File: src/rtl/aftab_csr_seq_pkg.sv
// Shared constants, encodings and the CSR access table for the AFTAB trap/MRET sequencer.
// The table is indexed by (mode, step) so the top only decides *when* to move through it.
package aftab_csr_seq_pkg;

  localparam int CSR_ADDR_W = 12;

  localparam logic [CSR_ADDR_W-1:0] CSR_MEPC    = 12'h341;
  localparam logic [CSR_ADDR_W-1:0] CSR_MCAUSE  = 12'h342;
  localparam logic [CSR_ADDR_W-1:0] CSR_MSTATUS = 12'h300;
  localparam logic [CSR_ADDR_W-1:0] CSR_MTVEC   = 12'h305;

  localparam int TRAP_LAST  = 4;
  localparam int MRET_FIRST = 2;

  typedef enum logic [2:0] {
    SRC_NONE     = 3'd0,
    SRC_PC       = 3'd1,
    SRC_CAUSE    = 3'd2,
    SRC_MST_TRAP = 3'd3,
    SRC_MST_MRET = 3'd4
  } wr_src_e;

  typedef enum logic [1:0] {
    ST_IDLE   = 2'd0,
    ST_ACCESS = 2'd1,
    ST_DONE   = 2'd2
  } state_e;

  typedef enum logic {
    MODE_TRAP = 1'b0,
    MODE_MRET = 1'b1
  } mode_e;

  typedef struct packed {
    logic [CSR_ADDR_W-1:0] addr;
    logic                  rd;
    logic                  wr;
    wr_src_e               src;
    logic                  last;
  } csr_access_t;

  // Trap entry walks steps 0..TRAP_LAST upward; MRET walks MRET_FIRST..0 downward.
  function automatic csr_access_t lookup_access(input mode_e mode, input logic [7:0] idx);
    csr_access_t a;
    a = '0;
    if (mode == MODE_TRAP) begin
      case (idx)
        8'd0: begin a.addr = CSR_MEPC;    a.wr = 1'b1; a.src = SRC_PC;       end
        8'd1: begin a.addr = CSR_MCAUSE;  a.wr = 1'b1; a.src = SRC_CAUSE;    end
        8'd2: begin a.addr = CSR_MSTATUS; a.rd = 1'b1;                       end
        8'd3: begin a.addr = CSR_MSTATUS; a.wr = 1'b1; a.src = SRC_MST_TRAP; end
        8'd4: begin a.addr = CSR_MTVEC;   a.rd = 1'b1; a.last = 1'b1;        end
        default: a = '0;
      endcase
    end else begin
      case (idx)
        8'd2: begin a.addr = CSR_MSTATUS; a.rd = 1'b1;                       end
        8'd1: begin a.addr = CSR_MSTATUS; a.wr = 1'b1; a.src = SRC_MST_MRET; end
        8'd0: begin a.addr = CSR_MEPC;    a.rd = 1'b1; a.last = 1'b1;        end
        default: a = '0;
      endcase
    end
    return a;
  endfunction

endpackage

File: src/rtl/aftab_trap_step_counter.sv
// Saturating step counter: zero > load > up > down. sat_hit flags an up/down request
// that would have run past either end, which the sequencer treats as a design error.
module aftab_trap_step_counter #(
  parameter int len = 3
) (
  input  logic           clk,
  input  logic           rst,
  input  logic           zero,
  input  logic           load,
  input  logic [len-1:0] load_val,
  input  logic           up,
  input  logic           down,
  output logic [len-1:0] cnt,
  output logic           sat_hit
);

  logic [len-1:0] cnt_q;
  logic [len-1:0] cnt_d;

  always_comb begin
    cnt_d   = cnt_q;
    sat_hit = 1'b0;
    if (zero) begin
      cnt_d = '0;
    end else if (load) begin
      cnt_d = load_val;
    end else if (up) begin
      if (cnt_q == '1) sat_hit = 1'b1;
      else             cnt_d   = cnt_q + 1'b1;
    end else if (down) begin
      if (cnt_q == '0) sat_hit = 1'b1;
      else             cnt_d   = cnt_q - 1'b1;
    end
  end

  always_ff @(posedge clk) begin
    if (rst) cnt_q <= '0;
    else     cnt_q <= cnt_d;
  end

  assign cnt = cnt_q;

endmodule

File: src/rtl/aftab_csr_trap_sequencer.sv
// Drives one CSR-file access per step for trap entry (up-count) and MRET (down-count),
// holding each strobe until csrAck and pulsing a done flag once the table is exhausted.
module aftab_csr_trap_sequencer
  import aftab_csr_seq_pkg::*;
#(
  parameter int len    = 3,
  parameter int ADDR_W = 12
) (
  input  logic              clk,
  input  logic              rst,
  input  logic              trapReq,
  input  logic              mretReq,
  input  logic              csrAck,
  output logic [ADDR_W-1:0] csrAddr,
  output logic              csrRd,
  output logic              csrWr,
  output logic [2:0]        wrSrcSel,
  output logic              ldPC,
  output logic              busy,
  output logic              trapDone,
  output logic              mretDone,
  output logic [len-1:0]    step
);

  state_e         state_q, state_d;
  mode_e          mode_q, mode_d;
  logic [len-1:0] step_q;
  logic           cnt_zero, cnt_load, cnt_up, cnt_down, cnt_sat;
  csr_access_t    access;

  aftab_trap_step_counter #(.len(len)) u_step_counter (
    .clk      (clk),
    .rst      (rst),
    .zero     (cnt_zero),
    .load     (cnt_load),
    .load_val (len'(MRET_FIRST)),
    .up       (cnt_up),
    .down     (cnt_down),
    .cnt      (step_q),
    .sat_hit  (cnt_sat)
  );

  assign access = lookup_access(mode_q, 8'(step_q));

  always_comb begin
    state_d  = state_q;
    mode_d   = mode_q;
    cnt_zero = 1'b0;
    cnt_load = 1'b0;
    cnt_up   = 1'b0;
    cnt_down = 1'b0;
    csrAddr  = '0;
    csrRd    = 1'b0;
    csrWr    = 1'b0;
    wrSrcSel = 3'd0;
    ldPC     = 1'b0;
    busy     = 1'b0;
    trapDone = 1'b0;
    mretDone = 1'b0;
    case (state_q)
      ST_IDLE: begin
        // Trap has priority; a simultaneous MRET must be held by its requester.
        if (trapReq) begin
          cnt_zero = 1'b1;
          mode_d   = MODE_TRAP;
          state_d  = ST_ACCESS;
        end else if (mretReq) begin
          cnt_load = 1'b1;
          mode_d   = MODE_MRET;
          state_d  = ST_ACCESS;
        end
      end
      ST_ACCESS: begin
        busy     = 1'b1;
        csrAddr  = ADDR_W'(access.addr);
        csrRd    = access.rd;
        csrWr    = access.wr;
        wrSrcSel = access.src;
        if (csrAck) begin
          if (access.last) begin
            ldPC    = 1'b1;
            state_d = ST_DONE;
          end else if (mode_q == MODE_TRAP) begin
            cnt_up = 1'b1;
          end else begin
            cnt_down = 1'b1;
          end
        end
      end
      ST_DONE: begin
        busy     = 1'b1;
        trapDone = (mode_q == MODE_TRAP);
        mretDone = (mode_q == MODE_MRET);
        cnt_zero = 1'b1;
        state_d  = ST_IDLE;
      end
      default: state_d = ST_IDLE;
    endcase
  end

  always_ff @(posedge clk) begin
    if (rst) begin
      state_q <= ST_IDLE;
      mode_q  <= MODE_TRAP;
    end else begin
      state_q <= state_d;
      mode_q  <= mode_d;
    end
  end

  // Every table stays strictly inside the counter range, so hitting an end means a broken table.
  always_ff @(posedge clk) begin
    if (!rst) assert (!cnt_sat);
  end

  assign step = step_q;

endmodule

File: config.mk
export PLATFORM = ihp-sg13g2
export DESIGN_NAME = aftab_csr_trap_sequencer
export DESIGN_NICKNAME = d
export VERILOG_FILES = /design/src/rtl/aftab_csr_seq_pkg.sv /design/src/rtl/aftab_trap_step_counter.sv /design/src/rtl/aftab_csr_trap_sequencer.sv
export SDC_FILE = /design/constraint.sdc
export NUM_CORES = 1
export LEC_CHECK = 0
export ABC_AREA = 1
export BUFFER_PORTS_ARGS = -buffer_cell sg13g2_buf_2
export CORE_AREA = 20 20 83 86
export DETAILED_ROUTE_END_ITERATION = 7
export DIE_AREA = 0 0 103 106
export GPL_ROUTABILITY_DRIVEN = 0
export PLACE_DENSITY = 0.6
export SYNTH_ARGS = -nofsm -noshare
export SYNTH_HDL_FRONTEND = slang
export SYNTH_SLANG_ARGS = --single-unit
File: constraint.sdc
create_clock -name clk -period 1 [get_ports clk]
set_input_delay 0.15 -clock clk [delete_from_list [all_inputs] [get_ports clk]]
set_output_delay 0.15 -clock clk [all_outputs]
set_load 0.05 [all_outputs]
==> summary.txt, run 1 <==
Relative slew margins - 0.938
Syn Area/Cell - 10.9 um^2
Starting Density - 0.284
Critical Path AT - 1.12 ns
multi-input logic area - 639 um^2
vias in the first global route - 781
RSZ-0062 raised after global routing - true
CP cell instances - inv_4 > nand2_2 > buf_1 > buf_8 > nor3_2 > nand2_2 > o21ai_1 > nor2_1 > nor2_1
Internal Power - 584 uW
worst slew pin tran - 0.156 ns
largest net degree at the start of global routing - 8
P per Cell Area - 491 nW/um^2
worst hold path stage count - 2
TritonCTS Buffers - 3
global route total overflow - 0
CTS tree - built
Tcrit/Tclk final - 1.10
chip height - 106 um
NetSw - 320 uW
Final #Nets - 169
final hold vios - 0
DR WL Metal4 - 75 um
Core ar. - 3770 um^2
largest family of logic cells by synthesized area - simple AND/OR/NAND/NOR gates
Placement Setup Slack - 0.0359 ns
via count - 823
Setup CP Type - flip-flop to flip-flop
WL/cell - 20.0 um
worst setup margin - -0.0978 ns
post-synthesis compound-gate area fraction - 0.147
share of layout cells above drive strength 1 - 0.368
Max IR drop VDD - 2.47 mV
status - finished, violations left
drc violations - 0
combinational share of power - 0.463
Static Leak - 130 nW
clock sinks - 6
cell area after placement - 1370 um^2
yosys warns - 1
hpwl dp - 2270 um
Clk pwr share - 0.144
slowest CP cell - dfrbpq_2
hold endpoint - state_q[0]$_SDFFE_PP0P_
delay-heaviest family, CP - simple AND/OR/NAND/NOR gates
r2r endpoint - u_step_counter.cnt[2]$_SDFFE_PP0P_
Antenna Cells - 0
fill count - 255
max-slew violation count - 0
WP depth - 9
failing checks - setup timing
Reg area - 305 um^2
synth-to-layout area growth - 71.6%
DRT antenna net count - 0
final setup violation count - 14
tap cell count - 0
Seq pwr share - 0.394
Post-Syn Area - 1070 um^2
Max Fanout on Critical Path - 5
clk buf depth - 2
Die Wd - 103 um
wire length on Metal3 - 1390 um
Net Sw Frac - 0.354
number of synthesized register bits - 6
drt pass-1 iters - 4
mux cell area share after synthesis - 0
Hold Startpoint - rst
clk_skew - 0.00318 ns
initial DRC count - 72
Clk Tree Root Cell - buf_2
Worst R2R Setup Slack - -0.1 ns
port bufs - 22
Simple-Gate Fraction of Synth Area - 0.355
max frequency - 0.911 GHz
Setup crit end kind - flip-flop
Cells after Synth - 98
Final Instance Area - 1840 um^2
CP startpoint kind - flip-flop
Die Area - 10900 um^2
Routed Metal2 length - 1800 um
Buf+Inv Stages, Crit Path - 3
CP peak stage delay - 0.20 ns
I/O Pins - 29
Util after Layout - 0.488
# hold bufs at CTS - 0
first-pass GRT wire length - 4980 um
CTS clock-pin slew for the worst setup and hold paths - 0.04 ns
max_cap viols - 0
antenna violations before repair - 0
FF-to-FF Start - state_q[1]$_SDFFE_PP0P_
worst min path class - primary input to flip-flop
Vias per Instance - 5.05
xor and xnor area share after synthesis - 0.0541
H-Tree Depth - 1
Post-Route WL - 3260 um
# rows - 16
worst-skew pair later-pin latency - 0.15 ns
min cycle time layout - 1.10 ns
R2R depth - 9
Unique masters post-synth - 22
GR Util All Layers - 0.0424
worst path required time - 1.02 ns
max-fanout violation count - 0
Seq/Total Area, Yosys - 0.274
-- cells in the mapped netlist --
library cell  number  share of area
inv_1             14          0.071
nor2_1            12          0.081
a21oi_1            9          0.076
nand2_1            9          0.061
buf_1              7          0.047
o21ai_1            7          0.059
dfrbpq_1           6           0.27
nand3_1            6          0.051
nor3_1             6          0.051
nor2_2             4          0.041
nand2_2            3          0.030
inv_2              2          0.014
nand2b_1           2          0.017
xnor2_1            2          0.027
xor2_1             2          0.027
a21o_1             1          0.012
buf_4              1          0.014
inv_4              1          0.010
nor2b_1            1         0.0085
nor3_2             1          0.015
tiehi              1         0.0068
tielo              1         0.0068
-- how the worst max path moves through the flow --
stage                       startpoint                            endpoint
3_5_place_dp   state_q[1]$_SDFFE_PP0P_                          csrAddr[6]
3_3_place_gp   state_q[1]$_SDFFE_PP0P_  u_step_counter.cnt[1]$_SDFFE_PP0P_
2_1_floorplan  state_q[1]$_SDFFE_PP0P_                          csrAddr[6]
4_1_cts        state_q[1]$_SDFFE_PP0P_                          csrAddr[6]
5_1_grt        state_q[1]$_SDFFE_PP0P_                          csrAddr[6]
6_report       state_q[1]$_SDFFE_PP0P_  u_step_counter.cnt[2]$_SDFFE_PP0P_
-- flip-flops by register name, summed over array words and instances, names as in the netlist --
name and cells:
state_q 2, u_step_counter.cnt 3, mode_q 1
-- cell families (layout without fill, tap and decap cells) --
kind of cell,after synthesis,after routing
other cells,2,12
simple gates,44,44
xor+xnor,4,4
flops,6,6
buf+inv,25,80
compound gates,17,17
-- power groups by stage --
stage / combinational, mW / clock [mW] / sequential (mW)
after floorplan: 0.221 / 0 / 0.371
after global placement: 0.291 / 0 / 0.361
after detailed placement: 0.295 / 0 / 0.362
after CTS: 0.377 / 0.133 / 0.355
after global routing: 0.449 / 0.149 / 0.356
final: 0.418 / 0.130 / 0.356
-- metrics by stage --
| stage | cells | TNS, ns | hold WS [ns] | total power, mW |
|---|---|---|---|---|
| after floorplan | 108 | -0.425 | 0.203 | 0.593 |
| after global placement | 129 | 0 | 0.289 | 0.653 |
| after detailed placement | 129 | 0 | 0.292 | 0.657 |
| after CTS | 155 | -0.360 | 0.132 | 0.865 |
| after global routing | 163 | -1.82 | 0.132 | 0.954 |
| final | 163 | -0.730 | 0.139 | 0.904 |
-- worst reg2reg max path, stage by stage (launching register included) --
cell,delay [ns]
dfrbpq_2,0.20
inv_4,0.03
nand2_2,0.05
buf_1,0.09
buf_8,0.09
nor3_2,0.15
nand2_2,0.09
o21ai_1,0.14
nor2_1,0.08
nor2_1,0.07
-- what timing repair did --
action                                  4_1_cts  5_1_grt
cloned                                        0        0
endpoints found under the setup margin       12       16
resized for setup                            24       13
setup buffers                                23       10
pin swaps                                     8       15
-- cell type report --
cell class	count	share of cell area
clock buffer	4	0.0187
inverter	17	0.0611
multi-input combinational	65	0.347
sequential	6	0.166
tie	12	0.0473
timing repair buffer	59	0.360
-- layer usage --
layer / up-vias / part of all wire / global-route usage
Metal1: 421 / - / -
Metal2: 383 / 0.55 / 0.118
Metal3: 19 / 0.42 / 0.0602
Metal4: 0 / 0.023 / 0
Metal5: - / 0 / 0
-- placed cells by master, fill, tap and decap left out, types with 5 or more instances in the layout --
master / count
nand2_1: 8
o21ai_1: 7
buf_1: 33
nand3_1: 6
a21oi_1: 7
inv_2: 5
buf_2: 16
nor2_1: 9
inv_1: 10
nor2_2: 7
dfrbpq_2: 6
tielo: 6
tiehi: 6
buf_8: 12
Note: power is estimated with default switching activity, not from simulation.
==> run 2: changes to the inputs <==
--- a/config.mk
+++ b/config.mk
@@ -12,6 +12,7 @@
 export DIE_AREA = 0 0 103 106
 export GPL_ROUTABILITY_DRIVEN = 0
 export PLACE_DENSITY = 0.6
+export REMOVE_ABC_BUFFERS = 1
 export SYNTH_ARGS = -nofsm -noshare
 export SYNTH_HDL_FRONTEND = slang
 export SYNTH_SLANG_ARGS = --single-unit
==> summary.txt, run 2 (synthesis results as in run 1) <==
max-slew violation count - 0
worst-skew pair later-pin latency - 0.14 ns
port bufs - 22
CTS tree - built
H-Tree Depth - 1
Max Fanout on Critical Path - 3
Tcrit/Tclk final - 1.13
DRT antenna net count - 0
P per Cell Area - 481 nW/um^2
Antenna Cells - 0
Final Instance Area - 1860 um^2
worst path required time - 0.85 ns
Max IR drop VDD - 3.50 mV
worst slew pin tran - 0.147 ns
worst min path class - primary input to flip-flop
TritonCTS Buffers - 3
Die Area - 10900 um^2
cell area after placement - 1370 um^2
# hold bufs at CTS - 0
max frequency - 0.883 GHz
Util after Layout - 0.493
final setup violation count - 15
WL/cell - 21.0 um
largest net degree at the start of global routing - 8
clock sinks - 6
max_cap viols - 0
most common cell after layout, fill and taps aside - buf_1
commonest cells after routing, fill and taps aside - buf_1, buf_2, inv_1, buf_8, nand2_1
chip height - 106 um
vias in the first global route - 863
Final #Nets - 174
CP startpoint kind - flip-flop
hpwl dp - 2300 um
Post-Route WL - 3500 um
status - finished, violations left
Die Wd - 103 um
CP peak stage delay - 0.20 ns
CP cell instances - inv_4 > nand2_2 > inv_2 > nand2_2 > buf_1 > nor3_2 > a21o_1 > buf_8
Pwr Total - 895 uW
Starting Density - 0.284
Relative slew margins - 0.941
initial DRC count - 73
min cycle time layout - 1.13 ns
global route total overflow - 0
Setup crit end kind - output port
antenna violations before repair - 0
setup TNS - -0.884 ns
CTS clock-pin slew for the worst setup and hold paths - 0.04 ns
synth-to-layout area growth - 73.6%
final hold vios - 0
Top cell by count, worst path - nand2_2
via count - 834
Critical Path AT - 0.98 ns
slowest CP cell - dfrbpq_2
drt pass-1 iters - 4
Static Leak - 128 nW
RSZ-0062 raised after global routing - true
clk buf depth - 2
tap cell count - 0
failing checks - setup timing
first-pass GRT wire length - 5140 um
I/O Pins - 29
hold_ws - 0.141 ns
# rows - 16
Vias per Instance - 4.99
clk_skew - 0.000774 ns
number of flip-flops in the largest register - 3
Core ar. - 3770 um^2
GR Util All Layers - 0.0434
share of layout cells above drive strength 1 - 0.365
Setup CP Type - flip-flop to output port
worst setup margin - -0.132 ns
drc violations - 0
Clk Tree Root Cell - buf_2
max-fanout violation count - 0
[run 2: cell type report]
type,count,area [um^2]
clock buffers,3,27.2
fillers,251,1910
inverters,17,107
multi-input cells,65,642
flip-flops and latches,6,305
tie cells,12,87.1
repair buffers,64,693
[run 2: routing by layer]
metal / wire (um) / up-vias / track usage
Metal1: - / 430 / -
Metal3: 1360 / 24 / 0.0645
Metal2: 2030 / 380 / 0.117
Metal5: 0 / - / 0
Metal4: 115 / 0 / 0
[run 2: critical path: cells and delay by family, from the launching register on]
kind,cells,cell delay (ns)
and+or+nand+nor,3,0.25
AOI/OAI and AO/OA,1,0.14
buffers and inverters,4,0.26
DFF,1,0.20
[run 2: repair_timing]
action                     4_1_cts  5_1_grt
setup endpoints to repair       13       17
gates resized for setup         27       23
pin swaps                        8       17
setup buffers                   18       17
[run 2: report_power, final]
part | internal (mW) | switching (mW)
combinational | 0.172 | 0.256
clock | 0.0588 | 0.0525
sequential | 0.346 | 0.0102
[run 2: worst paths after layout]
path                                start                                 end  slack, ns  cells after the start
hold reg to reg       mode_q$_SDFFE_PP0P_                 mode_q$_SDFFE_PP0P_       0.34                      2
setup reg to reg  state_q[1]$_SDFFE_PP0P_  u_step_counter.cnt[2]$_SDFFE_PP0P_      -0.08                     10
hold / removal                        rst             state_q[0]$_SDFFE_PP0P_       0.14                      2
setup / recovery  state_q[1]$_SDFFE_PP0P_                               csrWr      -0.13                      8
[run 2: stage by stage]
| stage | setup slack, ns | cells |
|---|---|---|
| final | -0.132 | 167 |
| after CTS | -0.0851 | 155 |
| after global routing | -0.211 | 167 |
| after global placement | 0.0559 | 134 |
| after detailed placement | 0.0157 | 134 |
| after floorplan | -0.615 | 100 |
==> run 3: changes to the inputs <==
--- a/config.mk
+++ b/config.mk
@@ -16,3 +16,4 @@
 export SYNTH_ARGS = -nofsm -noshare
 export SYNTH_HDL_FRONTEND = slang
 export SYNTH_SLANG_ARGS = --single-unit
+export TNS_END_PERCENT = 30
==> summary.txt, run 3 (synthesis results as in run 1) <==
number of flip-flops in the largest register - 3
min cycle time layout - 1.11 ns
FF-to-FF Start - state_q[1]$_SDFFE_PP0P_
Antenna Cells - 0
Clk pwr share - 0.129
Die Wd - 103 um
antenna violations before repair - 0
worst slew pin tran - 0.142 ns
drc violations - 0
Setup crit end kind - output port
Net Sw Frac - 0.353
clock sinks - 6
Final Instance Area - 1700 um^2
vias in the first global route - 832
hold_ws - 0.141 ns
Hold Startpoint - rst
H-Tree Depth - 1
Relative slew margins - 0.943
Post-Route WL - 3160 um
CTS tree - built
Seq pwr share - 0.418
Max Fanout on Critical Path - 3
port bufs - 22
worst-skew pair later-pin latency - 0.14 ns
tap cell count - 0
Setup CP Type - flip-flop to output port
largest net degree at the start of global routing - 8
max-slew violation count - 0
r2r endpoint - u_step_counter.cnt[1]$_SDFFE_PP0P_
Internal Power - 552 uW
Starting Density - 0.284
Vias per Instance - 5.02
max frequency - 0.905 GHz
Static Leak - 137 nW
via count - 778
clk buf depth - 2
Max IR drop VDD - 6.90 mV
drt pass-1 iters - 4
Final #Nets - 162
Tcrit/Tclk final - 1.11
Routed Metal2 length - 1770 um
combinational share of power - 0.453
CP startpoint kind - flip-flop
DRT antenna net count - 0
chip height - 106 um
worst hold path stage count - 2
Clk Tree Root Cell - buf_2
share of layout cells above drive strength 1 - 0.368
global route total overflow - 0
R2R depth - 9
I/O Pins - 29
WL/cell - 20.4 um
final hold vios - 0
Die Area - 10900 um^2
worst min path class - primary input to flip-flop
hpwl dp - 2300 um
NetSw - 301 uW
most common cell after layout, fill and taps aside - buf_1
DR WL Metal4 - 85 um
final setup violation count - 9
worst path required time - 0.85 ns
clk_skew - 0.000988 ns
commonest cells after routing, fill and taps aside - buf_1, buf_2, inv_1
TritonCTS Buffers - 3
worst setup margin - -0.105 ns
failing checks - setup timing
max_cap viols - 0
max-fanout violation count - 0
CTS clock-pin slew for the worst setup and hold paths - 0.04 ns
# hold bufs at CTS - 0
synth-to-layout area growth - 58.2%
Post-Layout Cell Count - 155
RSZ-0062 raised after global routing - true
wire length on Metal3 - 1300 um
GR Util All Layers - 0.0410
Core ar. - 3770 um^2
first-pass GRT wire length - 4860 um
cell area after placement - 1370 um^2
Placement Setup Slack - 0.0157 ns
hold endpoint - mode_q$_SDFFE_PP0P_
placed insts - 134
initial DRC count - 55
status - finished, violations left
Critical Path AT - 0.96 ns
Worst R2R Setup Slack - 0.01 ns
# rows - 16
P per Cell Area - 503 nW/um^2
run 3: changes by cell type in the layout (fill, tap and decap cells not counted):
cell and delta:
buf_1 -12, buf_8 -5, buf_4 +3, a21oi_1 +2, a21oi_2 -2, buf_2 +2
nor2_1 +1, nor2_2 -1, nor3_1 +1, nor3_2 -1
run 3: worst max path at each step:
stage                                            start                            endpoint  slack (ns)  depth (start not counted)
floorplan           u_step_counter.cnt[2]$_SDFFE_PP0P_                               csrWr       -0.61                          4
global placement    u_step_counter.cnt[1]$_SDFFE_PP0P_                         wrSrcSel[0]        0.06                          6
detailed placement             state_q[1]$_SDFFE_PP0P_  u_step_counter.cnt[2]$_SDFFE_PP0P_        0.02                          8
CTS                            state_q[1]$_SDFFE_PP0P_                          csrAddr[6]       -0.09                         10
global route                   state_q[1]$_SDFFE_PP0P_                          csrAddr[6]       -0.20                         10
finish                         state_q[1]$_SDFFE_PP0P_                          csrAddr[6]       -0.11                         10
run 3: critical path, stage by stage (launching register included):
cell,delay [ns]
dfrbpq_2,0.19
inv_4,0.03
nand2_2,0.06
inv_2,0.04
nand2_2,0.06
nor2_2,0.07
inv_2,0.04
nor2_2,0.06
inv_1,0.04
o21ai_1,0.05
buf_4,0.16
run 3: metrics by stage:
stage | TNS, ns | power, mW | utilization
after floorplan | -2.88 | 0.567 | -
after global placement | 0 | 0.650 | 0.363
after detailed placement | 0 | 0.654 | 0.363
after CTS | -0.434 | 0.821 | 0.421
after global routing | -1.55 | 0.902 | 0.450
final | -0.411 | 0.854 | 0.450
run 3: repair_timing:
action,in CTS,in global routing
gates resized for setup,20,13
setup buffers,14,6
endpoints found under the setup margin,13,17
pin swaps,6,9
run 3: cell type report:
type / count / area [um^2]
Multi-Input combinational cell: 65 / 621
Inverter: 17 / 107
Tie cell: 12 / 87.1
Sequential cell: 6 / 305
Clock buffer: 3 / 27.2
Timing Repair Buffer: 52 / 550
Fill cell: 258 / 2080
run 3: metal layers:
layer / global-route usage / part of all wire / up-vias
Metal1: - / - / 407
Metal2: 0.109 / 0.56 / 353
Metal3: 0.0619 / 0.41 / 18
Metal4: 0 / 0.027 / 0
Metal5: 0 / 0 / -
run 3: power by group through the flow:
| stage | sequential, mW | clock, mW | combinational [mW] |
|---|---|---|---|
| after CTS | 0.354 | 0.119 | 0.348 |
| after floorplan | 0.370 | 0 | 0.197 |
| final | 0.357 | 0.110 | 0.387 |
| after global placement | 0.356 | 0 | 0.294 |
| after detailed placement | 0.356 | 0 | 0.298 |
| after global routing | 0.359 | 0.125 | 0.419 |
